**src/rtl/watermark_pkg.sv**
```systemverilog
// watermark_pkg: shared definitions for the retire-stream watermark extractor.
//   - state_e      : extractor FSM states (IDLE..DONE)
//   - DEFAULT_POLY : default MISR feedback polynomial
//   - DEFAULT_SEED : default signature value loaded on arm
//   - misr_fold()  : one MISR step, shift left with polynomial feedback, then XOR in d
package watermark_pkg;

  typedef enum logic [2:0] {
    ST_IDLE    = 3'd0,
    ST_ARMED   = 3'd1,
    ST_COLLECT = 3'd2,
    ST_COMPARE = 3'd3,
    ST_DONE    = 3'd4
  } state_e;

  localparam logic [31:0] DEFAULT_POLY = 32'h04C11DB7;
  localparam logic [31:0] DEFAULT_SEED = 32'hFFFFFFFF;

  // The bit shifted out of the top selects whether the polynomial is folded back in.
  function automatic logic [31:0] misr_fold(input logic [31:0] sig,
                                            input logic [31:0] d,
                                            input logic [31:0] poly);
    return {sig[30:0], 1'b0} ^ (sig[31] ? poly : 32'h0000_0000) ^ d;
  endfunction

endpackage

```
**src/rtl/watermark_signature_misr32.sv**
```systemverilog
// misr32: 32-bit multiple-input signature register.
// Ports:
//   clk   in   rising-edge clock
//   rst_n in   asynchronous active-low reset (register returns to SEED)
//   load  in   reload SEED (has priority over en)
//   en    in   fold d into the register this cycle
//   d     in   32-bit data word to fold
//   sig   out  current register value
module misr32
  import watermark_pkg::*;
#(
  parameter logic [31:0] POLY = DEFAULT_POLY,
  parameter logic [31:0] SEED = DEFAULT_SEED
) (
  input  logic        clk,
  input  logic        rst_n,
  input  logic        load,
  input  logic        en,
  input  logic [31:0] d,
  output logic [31:0] sig
);

  logic [31:0] sig_q;
  logic [31:0] sig_d;

  // Next signature: reload, fold, or hold.
  always_comb begin
    sig_d = sig_q;
    if (load) begin
      sig_d = SEED;
    end else if (en) begin
      sig_d = misr_fold(sig_q, d, POLY);
    end else begin
      sig_d = sig_q;
    end
  end

  // Signature register.
  always_ff @(posedge clk or negedge rst_n) begin
    if (!rst_n) begin
      sig_q <= SEED;
    end else begin
      sig_q <= sig_d;
    end
  end

  assign sig = sig_q;

endmodule

```
**src/rtl/watermark_signature.sv**
```systemverilog
// watermark_signature: folds a window of WINDOW retired instructions (pc ^ inst),
// starting at the first retire whose PC equals the armed trigger PC, into a MISR
// and compares the result against an expected watermark.
// Ports:
//   clk, rst_n            clock, asynchronous active-low reset
//   start                 arm pulse; latches trig_pc and expected, restarts from any state
//   trig_pc, expected     trigger PC and reference watermark
//   ret_valid/pc/inst     retire stream (no backpressure)
//   busy                  registered, high in ARMED, COLLECT, COMPARE
//   done, match           sticky result, match valid while done is high
//   signature, count      current MISR value and retires folded so far
module watermark_signature
  import watermark_pkg::*;
#(
  parameter int          WINDOW = 64,
  parameter logic [31:0] POLY   = DEFAULT_POLY,
  parameter logic [31:0] SEED   = DEFAULT_SEED
) (
  input  logic                         clk,
  input  logic                         rst_n,
  input  logic                         start,
  input  logic [31:0]                  trig_pc,
  input  logic [31:0]                  expected,
  input  logic                         ret_valid,
  input  logic [31:0]                  ret_pc,
  input  logic [31:0]                  ret_inst,
  output logic                         busy,
  output logic                         done,
  output logic                         match,
  output logic [31:0]                  signature,
  output logic [$clog2(WINDOW+1)-1:0]  count
);

  localparam int            CW  = $clog2(WINDOW + 1);
  localparam logic [CW-1:0] ONE = CW'(1);
  localparam logic [CW-1:0] WIN = CW'(WINDOW);

  state_e        state_q, state_d;
  logic [CW-1:0] count_q, count_d;
  logic [31:0]   expected_q, expected_d;
  logic [31:0]   trig_q, trig_d;
  logic          done_q, done_d;
  logic          match_q, match_d;
  logic          busy_q, busy_d;
  logic          load_s;
  logic          fold_s;
  logic [CW-1:0] count_inc_s;
  logic [31:0]   sig_s;

  assign count_inc_s = count_q + ONE;

  misr32 #(
    .POLY (POLY),
    .SEED (SEED)
  ) u_misr (
    .clk   (clk),
    .rst_n (rst_n),
    .load  (load_s),
    .en    (fold_s),
    .d     (ret_inst ^ ret_pc),
    .sig   (sig_s)
  );

  // Next-state, counter, latch and result logic. start overrides everything,
  // including a retire presented in the same cycle.
  always_comb begin
    state_d    = state_q;
    count_d    = count_q;
    expected_d = expected_q;
    trig_d     = trig_q;
    done_d     = done_q;
    match_d    = match_q;
    load_s     = 1'b0;
    fold_s     = 1'b0;
    if (start) begin
      state_d    = ST_ARMED;
      count_d    = '0;
      expected_d = expected;
      trig_d     = trig_pc;
      done_d     = 1'b0;
      match_d    = 1'b0;
      load_s     = 1'b1;
    end else begin
      case (state_q)
        ST_IDLE: begin
          state_d = ST_IDLE;
        end
        ST_ARMED: begin
          if (ret_valid && (ret_pc == trig_q)) begin
            fold_s  = 1'b1;
            count_d = ONE;
            state_d = (WINDOW == 1) ? ST_COMPARE : ST_COLLECT;
          end else begin
            state_d = ST_ARMED;
          end
        end
        ST_COLLECT: begin
          // The trigger PC is only checked once; every later retire is folded.
          if (ret_valid) begin
            fold_s  = 1'b1;
            count_d = count_inc_s;
            if (count_inc_s == WIN) begin
              state_d = ST_COMPARE;
            end else begin
              state_d = ST_COLLECT;
            end
          end else begin
            state_d = ST_COLLECT;
          end
        end
        ST_COMPARE: begin
          match_d = (sig_s == expected_q);
          done_d  = 1'b1;
          state_d = ST_DONE;
        end
        ST_DONE: begin
          state_d = ST_DONE;
        end
        default: begin
          state_d = ST_IDLE;
        end
      endcase
    end
  end

  // busy is registered from the next state so it rises the cycle after start.
  always_comb begin
    busy_d = (state_d == ST_ARMED) || (state_d == ST_COLLECT) || (state_d == ST_COMPARE);
  end

  // Control and result registers.
  always_ff @(posedge clk or negedge rst_n) begin
    if (!rst_n) begin
      state_q    <= ST_IDLE;
      count_q    <= '0;
      expected_q <= 32'h0000_0000;
      trig_q     <= 32'h0000_0000;
      done_q     <= 1'b0;
      match_q    <= 1'b0;
      busy_q     <= 1'b0;
    end else begin
      state_q    <= state_d;
      count_q    <= count_d;
      expected_q <= expected_d;
      trig_q     <= trig_d;
      done_q     <= done_d;
      match_q    <= match_d;
      busy_q     <= busy_d;
    end
  end

  assign busy      = busy_q;
  assign done      = done_q;
  assign match     = match_q;
  assign signature = sig_s;
  assign count     = count_q;

endmodule

```
**config.mk**
```make
export PLATFORM = ihp-sg13g2
export DESIGN_NAME = watermark_signature
export DESIGN_NICKNAME = d
export VERILOG_FILES = /design/src/rtl/watermark_pkg.sv /design/src/rtl/watermark_signature_misr32.sv /design/src/rtl/watermark_signature.sv
export SDC_FILE = /design/constraint.sdc
export NUM_CORES = 1
export LEC_CHECK = 0
export BUFFER_PORTS_ARGS = -buffer_cell sg13g2_buf_1
export CORE_ASPECT_RATIO = 1.2
export CORE_MARGIN = 20
export CORE_UTILIZATION = 35
export DETAILED_ROUTE_END_ITERATION = 6
export GPL_TIMING_DRIVEN = 0
export HOLD_SLACK_MARGIN = 0.08
export PLACE_DENSITY = 0.58
export SLEW_MARGIN = 20
export SYNTH_ARGS = -nofsm -noshare
export SYNTH_HDL_FRONTEND = slang
export SYNTH_SLANG_ARGS = --single-unit
export TNS_END_PERCENT = 1
```
**constraint.sdc**
```tcl
create_clock -name clk -period 1.5 [get_ports clk]
set_input_delay 0.075 -clock clk [delete_from_list [all_inputs] [get_ports clk]]
set_output_delay 0.075 -clock clk [all_outputs]
set_load 0.05 [all_outputs]
```
* Yosys cells after proc, flatten, opt, wreduce, memory -nomap -nowiden *
Cells that the tools add are included.

cells by class
  bitwise operators = 3
  $add $sub $neg = 1
  muxes and demuxes = 21
  eq/ne operators = 12
  reduce and logical (&&, ||, !) cells = 8

operator list
  kind                                                             count
  32-bit bitwise XOR                                               3
  32-bit == test                                                   2
  32-bit 2-to-1 mux                                                2
  27-bit 2-to-1 mux                                                1
  7-bit 2-to-1 mux                                                 3
  7-bit one-hot mux with 2 select lines                            1
  3-bit by 2-bit == test with 1-bit output, second input constant  4
  1-bit 2-to-1 mux                                                 9
  3-bit one-hot mux with 3 select lines                            1
  7-bit by 1-bit adder with 7-bit output, second input constant    1
  7-bit == test, second input constant                             1
  3-bit by 1-bit == test with 1-bit output, second input constant  2
  3-bit 2-to-1 mux                                                 2
  3-bit != test, second input constant                             2
  2-bit nonzero test                                               2
  3-bit == test, second input constant                             1
  3-bit AND reduction                                              1
  3-bit nonzero test                                               1
  1-bit logical OR                                                 2
  2-bit 2-to-1 mux                                                 1
  1-bit one-hot mux with 2 select lines                            1
  2-bit OR reduction                                               1
  1-bit logical AND                                                1

word-level totals
  register bits after elaboration = 109
  bits of input ports = 132
  word-level logic and storage cells = 53
  output and inout port bits = 42

* Logic depth before layout (Yosys ltp) *
Gate-level depths: netlist of run 1.

  depth in word-level cells = 9
  mapped depth = 8

* Hierarchy *
From an unflattened synthesis of run 1, not the netlist that was laid out.

unflattened totals
  cell total of the unflattened synthesis = 525
  area, all modules = 10656.0 um^2

modules (own cells, without submodules)
  module               sequential area each (um^2)  cells an instance  area an instance (um^2)  instances
  watermark_signature  3772.1                       341                7244.9                   1
  misr32               1567.6                       184                3411.1                   1

* Worst setup path after synthesis of run 1 *
Ideal clock, no wire load.

  path kind = register -> register
  start point = register state_q[0]
  end point = register u_misr.sig_q[10] (netlist: u_misr.sig[10])
  setup slack = 196 ps
  data arrival time = 1182 ps
  path buffers = 2
  cell stages (with the launch flop) = 9
  cell sequence = dfrbpq_1 > nor2b_2 > nor2b_2 > and4_1 > nand4_1 > nand2_2 > buf_8 > buf_16 > mux2_1

on the way
  longest elaborated chain between the ends = 4
  elaborated cells between the ends (all ways) = 5
  classes of those cells = eq/ne (2); mux (2); reduce/logical (1)

ends and longest elaborated chain
  what                                                                                                         line                              text
  from (decl)                                                                                                  watermark_signature.sv:38         state_e state_q, state_d;
  from (signal assigned)                                                                                       watermark_signature.sv:142        state_q <= state_d;
  3-bit by 2-bit == test with 1-bit output / 3-bit by 1-bit == test with 1-bit output (equally long branches)  watermark_signature.sv:84         case (state_q)
  1-bit one-hot mux with 2 select lines *                                                                      watermark_signature.sv:84
  1-bit 2-to-1 mux *                                                                                           watermark_signature.sv:75         if (start) begin
  2-bit nonzero test (no line) *                                                                               -
  to (signal assigned)                                                                                         watermark_signature_misr32.sv:43  sig_q <= sig_d;
  to (decl)                                                                                                    watermark_signature_misr32.sv:23  logic [31:0] sig_q;

Every way passes the cells marked *; elsewhere a longest branch is shown, timed or not.
A chain may end at the register's enable or synchronous reset.

* Worst setup path after layout of run 1 *
  start point = register trig_q[21]
  end point = register u_misr.sig_q[30] (netlist: u_misr.sig[30])

on the way
  longest elaborated chain between the ends = 6

ends and longest elaborated chain
  what                                   line                        text
  from (decl)                            watermark_signature.sv:41   logic [31:0] trig_q, trig_d;
  from (signal assigned)                 watermark_signature.sv:145  trig_q <= trig_d;
  32-bit == test                         watermark_signature.sv:89   if (ret_valid && (ret_pc == trig_q)) begin
  1-bit logical AND                      watermark_signature.sv:89
  1-bit 2-to-1 mux                       watermark_signature.sv:89
  1-bit one-hot mux with 2 select lines  watermark_signature.sv:84
  1-bit 2-to-1 mux                       watermark_signature.sv:75
  2-bit nonzero test (no line)           -

No other way between the ends.

==> impl_results.md, run 1 <==
- Buffers on Ports: approximately 170
- HP Class: in2reg
- # DRC: 0
- Final Wtd Congestion: approximately 0.54
- Cells after synthesis: 545
- Reg clk slew, reported paths: ~0.03 ns
- Post-synth cell types: 31
- Register area: about 0.0053 mm²
- Routed via count: 4,804
- Sw Pwr: 0.00233 W
- Gate power share: 22.8%
- Post-synthesis instance area: between 0.01 and 0.015 mm²
- Power Total: 0.00928 W
- Wire length on Metal4: approximately 380 µm
- WL per Instance: between 30 and 40 µm
- Final setup fails: 35
- # clock sinks: around 110
- Fillers: 1,756
- H-Tree Depth: 4
- Maxcap violations: 0
- Iter 0 DRT Violations: 215
- Max-fanout violation count: 1
- Worst R2R Path Depth: 10
- Place WS: -0.987 ns
- Max Slew Vio Count: 0
- DPL Wire Length: between 20,000 and 25,000 µm
- WL final: between 20,000 and 30,000 µm
- Max Fclk: 623 MHz
- Crit path max fanout: 8
- Synthesized Nets: 677
- Area of the multi-input gates: around 0.0049 mm²
- Max VDD drop: 6.70 mV
- PD cells: ~650 mW/mm²
- Layout Utilization: between 40% and 50%
- Fraction of layout cells with a size suffix above 1: roughly 4.7%
- Hold Violations, Final: 0
- Wire length on Metal3: about 12,000 µm
- Sequential fraction of the synthesis area: 49.6%
- Largest buffer count on any clock path: 2
- Outcome: complete, but fails checks
- GRT Total Usage: under 10%
- Core ar.: 0.0302 mm²
- CP arrival: approximately 1.8 ns
- Critical Path Start Type: register
- Kind of critical path: reg2reg
- Clock power share: between 20% and 30%
- Starting Density: a little over a third
- Max-slew headroom: between 80% and 90%
- Setup crit end kind: register
- Final WS setup: -0.105 ns
- Vias in the first global route: approximately 5,300
- Vias/cell: 5.70
- Final period utilization: 107%
- Layout area overhead: 32.7%
- Fin crit period: ~1.6 ns
- Syn Area/Cell: 19.8 µm²
- Clock Latency Late Sink: approximately 0.3 ns
- CP Data Required Time: 1.68 ns
- First-pass GRT wire length: around 41,000 µm
- CTS buffer count: 17
- Die Y: around 230 µm
- # IOs: 174
- Hold path cells: 3
- Metal2 WL: approximately 16,000 µm
- Skew final: about 0.0065 ns
- Pint: about 0.0070 W
- Largest net degree at the start of global routing: 17
- Register share of total power: between 50% and 60%
- Primary FF master, synth: dfrbpq_1
- Post-route insts no fill: between 800 and 900
- Synth Register Bits: about 110
- Total global routing overflow: 0
- Initial antenna violation count: 0
- Antenna diode count: 0
- Final ANT Viol Nets: 0
- Tapcells inserted: 0
- Failing checks: fanout limit, setup timing
- DP Cell Count: between 700 and 800
- RSZ-0062 raised after global routing: true
- # rows: 50
- Ys Warns: 1
- Worst slew pin tran: 0.362 ns
- Fin nets: 974
- Die Width: 200 µm
- Lkg Pwr: 1100 nW
- CTS tree: built
- Pre-Repair DR Iteration Count: 4
- CTS Root Cell: buf_8
- Total die area: 0.0465 mm²
- Switching Fraction: 25.1%
## per-layer routing
layer   track usage, %  part of all wire (%)  vias up
Metal2            21.3                    56     2245
Metal1               -                     -     2487
Metal3            12.6                    43       72
Metal5               0                     0        -
Metal4          0.0657                   1.3        0
## state kept, by name, indices dropped and copies added, names as in the netlist
| name | cells |
|---|---|
| u_misr.sig | 32 |
| trig_q | 32 |
| count | 7 |
| expected_q | 32 |
| done | 1 |
| state_q | 3 |
| match | 1 |
| busy | 1 |
## final timing paths
check / slack, ns / from / endpoint
setup / recovery: -0.11 / trig_q[21]$_DFFE_PN0P_ / u_misr.sig[30]$_DFFE_PN1P_
hold / removal: 0.14 / start / expected_q[11]$_DFFE_PN0P_
setup reg to reg: -0.11 / trig_q[21]$_DFFE_PN0P_ / u_misr.sig[30]$_DFFE_PN1P_
hold reg to reg: 0.30 / done$_DFFE_PN0P_ / done$_DFFE_PN0P_
max in group asynchronous: 0.52 / rst_n / u_misr.sig[9]$_DFFE_PN1P_
min in group asynchronous: 0.19 / rst_n / u_misr.sig[30]$_DFFE_PN1P_
## what timing repair did
item,4_1_cts,5_1_grt
hold buffers,64,0
resized for setup,18,2
pin swaps,4,4
setup endpoints to repair,40,41
setup buffers,6,2
cloned,0,0
endpoints found under the hold margin,64,0
## cell type report
class | count | area share, %
Buffer | 18 | 1.79
Clock buffer | 17 | 5.24
Clock inverter | 3 | 0.114
Inverter | 49 | 1.87
Multi-Input combinational cell | 368 | 34.2
Sequential cell | 109 | 37.4
Timing Repair Buffer | 279 | 19.4
## placed cells by master (no fill, tap or decap)
| cell | n |
|---|---|
| a221oi_1 | 1 |
| nand4_1 | 11 |
| dlygate4sd3_1 | 64 |
| mux2_1 | 91 |
| and2_1 | 2 |
| o21ai_1 | 17 |
| nor4_2 | 4 |
| nand3b_1 | 2 |
| nor2b_2 | 2 |
| buf_2 | 3 |
| xnor2_1 | 106 |
| a21o_1 | 3 |
| nor2_1 | 42 |
| and4_1 | 2 |
| buf_4 | 3 |
| nor3_2 | 1 |
| nand2_1 | 11 |
| nand2b_1 | 14 |
| dfrbpq_2 | 1 |
| inv_1 | 52 |
| buf_16 | 23 |
| nor3_1 | 4 |
| nor2b_1 | 10 |
| nand2_2 | 1 |
| a21oi_1 | 3 |
| xor2_1 | 16 |
| nor2_2 | 1 |
| buf_8 | 1 |
| dfrbpq_1 | 108 |
| nor4_1 | 6 |
| nand3_1 | 6 |
| buf_1 | 220 |
| a22oi_1 | 12 |
## worst max-delay path, cell delays in order (launching register included)
cell	delay, ns
dfrbpq_2	0.19
xnor2_1	0.16
nand4_1	0.32
nor3_2	0.14
nand4_1	0.13
buf_4	0.11
nand2_2	0.05
buf_16	0.09
buf_16	0.07
buf_16	0.07
mux2_1	0.15
## kinds of logic (layout without fill, tap and decap cells)
family / after synthesis / after routing / synth area share (%)
muxes: 91 / 91 / 15.3
AOI/OAI and AO/OA: 36 / 36 / 3.38
DFF: 109 / 109 / 49.6
buffers and inverters: 68 / 366 / 5.05
xor gates and xnor gates: 122 / 122 / 16.4
and+or+nand+nor: 119 / 119 / 10.2
## synth_stat cells (4+ instances only)
cell type  instances  area [µm²]
dfrbpq_1         109        5340
xnor2_1          106        1540
mux2_1            91        1650
inv_1             49         267
nor2_1            42         305
o21ai_1           17         154
xor2_1            16         232
nand2b_1          14         127
buf_1             13        94.3
a22oi_1           12         130
nand2_1           11        79.8
nand4_1           11         120
nor2b_1           10        90.7
nand3_1            6        54.4
nor4_1             6        65.3
nor3_1             4        36.3
nor4_2             4        87.1
## power groups by stage
| stage | Sequential (W) | Clock (W) | Combinational [W] |
|---|---|---|---|
| after floorplan | 0.00463 | 0 | 0.00143 |
| after global placement | 0.00478 | 0 | 0.00194 |
| after detailed placement | 0.00476 | 0 | 0.00200 |
| after CTS | 0.00472 | 0.00249 | 0.00214 |
| after global routing | 0.00477 | 0.00258 | 0.00228 |
| final | 0.00471 | 0.00245 | 0.00212 |
## per-stage QoR
stage / instance area [µm²] / setup TNS, ns / hold slack, ns
after CTS: 14300 / -7.56 / 0.103
final: 14300 / -2.76 / 0.136
after floorplan: 10800 / 0 / 0.172
after detailed placement: 12300 / -30.77 / 0.248
after global routing: 14300 / -8.65 / 0.121
after global placement: 12000 / -167.74 / 0.244
Power figures use the tool's default switching activity.
==> inputs of run 2 (changes only) <==
Settings changed: SKIP_CTS_REPAIR_TIMING from default to 1.
==> impl_results.md, run 2 (same netlist as run 1, synthesis figures left out) <==
- Worst hold start: start
- First-pass GRT wire length: 40,400 µm
- GRT Total Usage: 8.19%
- DPL Wire Length: between 20,000 and 25,000 µm
- Final Wtd Congestion: 0.544
- Reg clk slew, reported paths: roughly 0.03 ns
- Max Fclk: roughly 590 MHz
- CTS Root Cell: buf_8
- # IOs: approximately 170
- Crit path max fanout: 8
- Layout area overhead: 32.8%
- Max VDD drop: 6.68 mV
- CTS buffer count: 17
- Fin nets: roughly 970
- Kind of critical path: reg2reg
- Total global routing overflow: 0
- CP arrival: roughly 1.9 ns
- Max-fanout violation count: 1
- Skew final: roughly 0.0065 ns
- Iter 0 DRT Violations: roughly 240
- CTS tree: built
- Tapcells inserted: 0
- Die Y: around 230 µm
- Power Total: 0.00929 W
- Total die area: 0.0465 mm²
- Max Slew Vio Count: 0
- Worst slew pin tran: ~0.36 ns
- Setup crit start: trig_q[21]$_DFFE_PN0P_
- Vias in the first global route: around 5,000
- Vias/cell: between 5 and 6
- Buffers on Ports: between 150 and 200
- Fin crit period: between 1.5 and 2 ns
- Routed via count: 4,791
- Fillers: 1,755
- Core ar.: a little over 0.03 mm²
- Largest net degree at the start of global routing: 17
- # rows: 50
- # DRC: 0
- Worst R2R Path Depth: 11
- Setup crit end kind: register
- Layout Utilization: a little under half
- Hold path cells: 3
- Worst R2R Start: trig_q[21]$_DFFE_PN0P_
- Maxcap violations: 0
- RSZ-0062 raised after global routing: true
- Antenna diode count: 0
- WL final: 28,700 µm
- Fraction of layout cells with a size suffix above 1: 4.86%
- Outcome: complete, but fails checks
- Final setup fails: 37
- WL per Instance: between 30 and 40 µm
- Max-slew headroom: between 80% and 90%
- Final WS setup: -0.189 ns
- Hold Violations, Final: 0
- Leading cell type in the layout, fill and taps excluded: buf_1
- HP Class: in2reg
- Most frequent cells in the layout: buf_1 (219), dfrbpq_1 (108), xnor2_1 (106), mux2_1 (91), dlygate4sd3_1 (64)
- Final period utilization: 113%
- Die Width: between 200 and 250 µm
- Final ANT Viol Nets: 0
- Largest buffer count on any clock path: 2
- Pre-Repair DR Iteration Count: 4
- Critical Path Start Type: register
- Clock Latency Late Sink: 0.30 ns
- Failing checks: fanout limit, setup timing
- Initial antenna violation count: 0
- H-Tree Depth: 4
- # clock sinks: ~110
- Lkg Pwr: between 1000 and 1500 nW
- PD cells: between 600 and 700 mW/mm²
- Starting Density: between 30% and 40%
- CP Data Required Time: around 1.7 ns
==> run 2: worst paths after layout <==
kind                                              end  slack (ns)
min reg2reg                          done$_DFFE_PN0P_        0.30
min                        expected_q[11]$_DFFE_PN0P_        0.14
max in group asynchronous   u_misr.sig[3]$_DFFE_PN1P_        0.51
max                         u_misr.sig[9]$_DFFE_PN1P_       -0.19
min in group asynchronous  u_misr.sig[30]$_DFFE_PN1P_        0.19
max reg2reg                 u_misr.sig[9]$_DFFE_PN1P_       -0.19
==> run 2: critical path: stages, from the launching register on <==
cell and delay, ns:
dfrbpq_2 0.19, xnor2_1 0.16, nand4_1 0.31, nor3_2 0.15, nand4_1 0.15, buf_4 0.12
nand2_2 0.04, buf_8 0.08, buf_16 0.07, buf_16 0.07, buf_16 0.07, mux2_1 0.15
==> run 2: cell type report <==
class | instances | area, µm² | share of cell area [%]
Buffer | 19 | 279 | 1.95
Clock buffer | 17 | 749 | 5.24
Clock inverter | 3 | 16.3 | 0.114
Inverter | 49 | 267 | 1.86
Multi-Input combinational cell | 368 | 4890 | 34.2
Sequential cell | 109 | 5340 | 37.3
Timing Repair Buffer | 278 | 2770 | 19.3
==> run 2: layer usage <==
metal   up-vias  wire length [µm]  global-route usage [%]
Metal4        0               256                  0.0939
Metal5        -                 0                       0
Metal1     2488                 -                       -
Metal2     2242             16100                    20.9
Metal3       61             12300                    12.6
==> run 2: report_power, final <==
group,internal (W),total [W],switching [W]
clock network,0.00160,0.00245,0.000848
logic,0.000920,0.00212,0.00120
registers,0.00443,0.00472,0.000287
==> run 2: stage by stage <==
stage	setup TNS [ns]	hold slack, ns	instance area, µm²	setup WS (ns)	cells
3_5_place_dp	-30.77	0.248	12300	-0.987	752
4_1_cts	-31.02	-0.0976	13000	-0.999	772
2_1_floorplan	0	0.172	10800	0.196	545
3_3_place_gp	-167.74	0.244	12000	-1.47	717
5_1_grt	-11.49	0.121	14300	-0.346	843
6_report	-5.71	0.135	14300	-0.189	843
==> inputs of run 3 (changes only) <==
Settings changed: GPL_TIMING_DRIVEN 0 to default, HOLD_SLACK_MARGIN 0.08 to 0.06.
==> impl_results.md, run 3 (same netlist as run 1, synthesis figures left out) <==
- Outcome: complete, but fails checks
- Failing checks: fanout limit, setup timing
- Worst R2R Path Depth: 10
- Final Wtd Congestion: between 0.5 and 0.6
- Pre-Repair DR Iteration Count: 4
- Final WS setup: -0.0258 ns
- Power Total: 0.00923 W
- GRT Total Usage: approximately 7.6%
- Layout area overhead: 30.7%
- Starting Density: a little over a third
- Clock Latency Late Sink: approximately 0.30 ns
- PD cells: between 600 and 700 mW/mm²
- Worst hold start: start
- Max VDD drop: a little over 20 mV
- CP Data Required Time: 1.68 ns
- Final ANT Viol Nets: 0
- Reg clk slew, reported paths: 0.03 ns
- Total negative slack: -0.297 ns
- Fin crit period: about 1.5 ns
- Total global routing overflow: 0
- CTS tree: built
- Final hold slack: 0.104 ns
- Core ar.: around 0.030 mm²
- H-Tree Depth: 4
- Total die area: between 0.04 and 0.05 mm²
- WL final: roughly 27,000 µm
- Final setup fails: 16
- Tapcells inserted: 0
- Worst R2R Start: trig_q[18]$_DFFE_PN0P_
- Vias in the first global route: between 4,000 and 5,000
- Critical Path Start Type: register
- Wire length on Metal4: 594 µm
- CTS Root Cell: buf_8
- Die Y: 232 µm
- Register-to-register path setup slack: -0.03 ns
- # DRC: 0
- Final period utilization: 102%
- Kind of critical path: reg2reg
- Initial antenna violation count: 0
- WHS Endpoint: expected_q[27]$_DFFE_PN0P_
- # IOs: 174
- Setup crit end kind: register
- Buffers on Ports: about 170
- Max-slew headroom: a little under nine tenths
- Crit path max fanout: 8
- Worst slew pin tran: 0.347 ns
- Hold Violations, Final: 0
- Largest net degree at the start of global routing: 17
- Antenna diode count: 0
- First-pass GRT wire length: 38,300 µm
- DPL Wire Length: approximately 23,000 µm
- Reg2reg end: u_misr.sig[5]$_DFFE_PN1P_
- # clock sinks: roughly 110
- Lkg Pwr: 1110 nW
- CP arrival: between 1.5 and 2 ns
- Largest buffer count on any clock path: 2
- Hold path cells: 2
- Leading cell type in the layout, fill and taps excluded: buf_1
- RSZ-0062 raised after global routing: true
- Maxcap violations: 0
- Iter 0 DRT Violations: around 240
- Skew final: approximately 0.0050 ns
- Fraction of layout cells with a size suffix above 1: under 10%
- HP Class: in2reg
- WL per Instance: 31.9 µm
- Vias/cell: approximately 5.6
- Routed via count: 4,690
- Most frequent cells in the layout: buf_1 (208), dfrbpq_1 (108), xnor2_1 (106), mux2_1 (91), dlygate4sd3_1 (64)
- # rows: 50
- Max-fanout violation count: 1
- Metal2 WL: between 10,000 and 15,000 µm
- Max Fclk: around 660 MHz
- Wire length on Metal3: 11,600 µm
- Fin nets: between 900 and 1,000
- CTS buffer count: 17
- Max Slew Vio Count: 0
- Die Width: roughly 200 µm
==> run 3: worst max-delay path by stage <==
stage | from | endpoint | slack [ns] | cells past startpoint
final | trig_q[18]$_DFFE_PN0P_ | u_misr.sig[5]$_DFFE_PN1P_ | -0.03 | 10
after global routing | trig_q[18]$_DFFE_PN0P_ | u_misr.sig[5]$_DFFE_PN1P_ | -0.15 | 10
after CTS | trig_q[21]$_DFFE_PN0P_ | u_misr.sig[5]$_DFFE_PN1P_ | -0.08 | 9
after detailed placement | trig_q[21]$_DFFE_PN0P_ | u_misr.sig[5]$_DFFE_PN1P_ | -0.06 | 9
after global placement | trig_q[18]$_DFFE_PN0P_ | u_misr.sig[5]$_DFFE_PN1P_ | 0.05 | 9
after floorplan | state_q[0]$_DFF_PN0_ | u_misr.sig[10]$_DFFE_PN1P_ | 0.20 | 8
==> run 3: worst max-delay path, cell delays in order (launching register included) <==
cell	delay [ns]
dfrbpq_2	0.19
xnor2_1	0.14
nand4_1	0.21
buf_2	0.13
nor3_2	0.08
nand4_1	0.13
buf_2	0.11
nand2_2	0.07
buf_8	0.11
buf_16	0.08
mux2_1	0.15
==> run 3: report_power, final <==
part	switching, W	internal (W)
Combinational	0.00117	0.000901
Sequential	0.000289	0.00443
Clock	0.000841	0.00160
==> run 3: metrics by stage <==
| step | instances | setup slack [ns] | util [%] | instance area [µm²] |
|---|---|---|---|---|
| after global routing | 835 | -0.154 | 46.6 | 14100 |
| after detailed placement | 749 | -0.0644 | 40.5 | 12200 |
| after floorplan | 545 | 0.196 | - | 10800 |
| after CTS | 769 | -0.0790 | 43.1 | 13000 |
| final | 835 | -0.0258 | 46.6 | 14100 |
| after global placement | 749 | 0.0485 | 40.5 | 12200 |
==> run 3: metal layers <==
metal,part of all wire (%),GRT usage (%),vias up
Metal1,-,-,2469
Metal2,54,19.2,2157
Metal3,44,12.0,64
Metal4,2.2,0,0
Metal5,0,0,-
==> run 3: area by class of cell <==
cell class	instances	area (µm²)
Clock inverter	3	16.3
Inverter	49	267
Sequential cell	109	5340
Timing Repair Buffer	289	2820
Clock buffer	17	749
Multi-Input combinational cell	368	4890
Fill cell	1743	16100
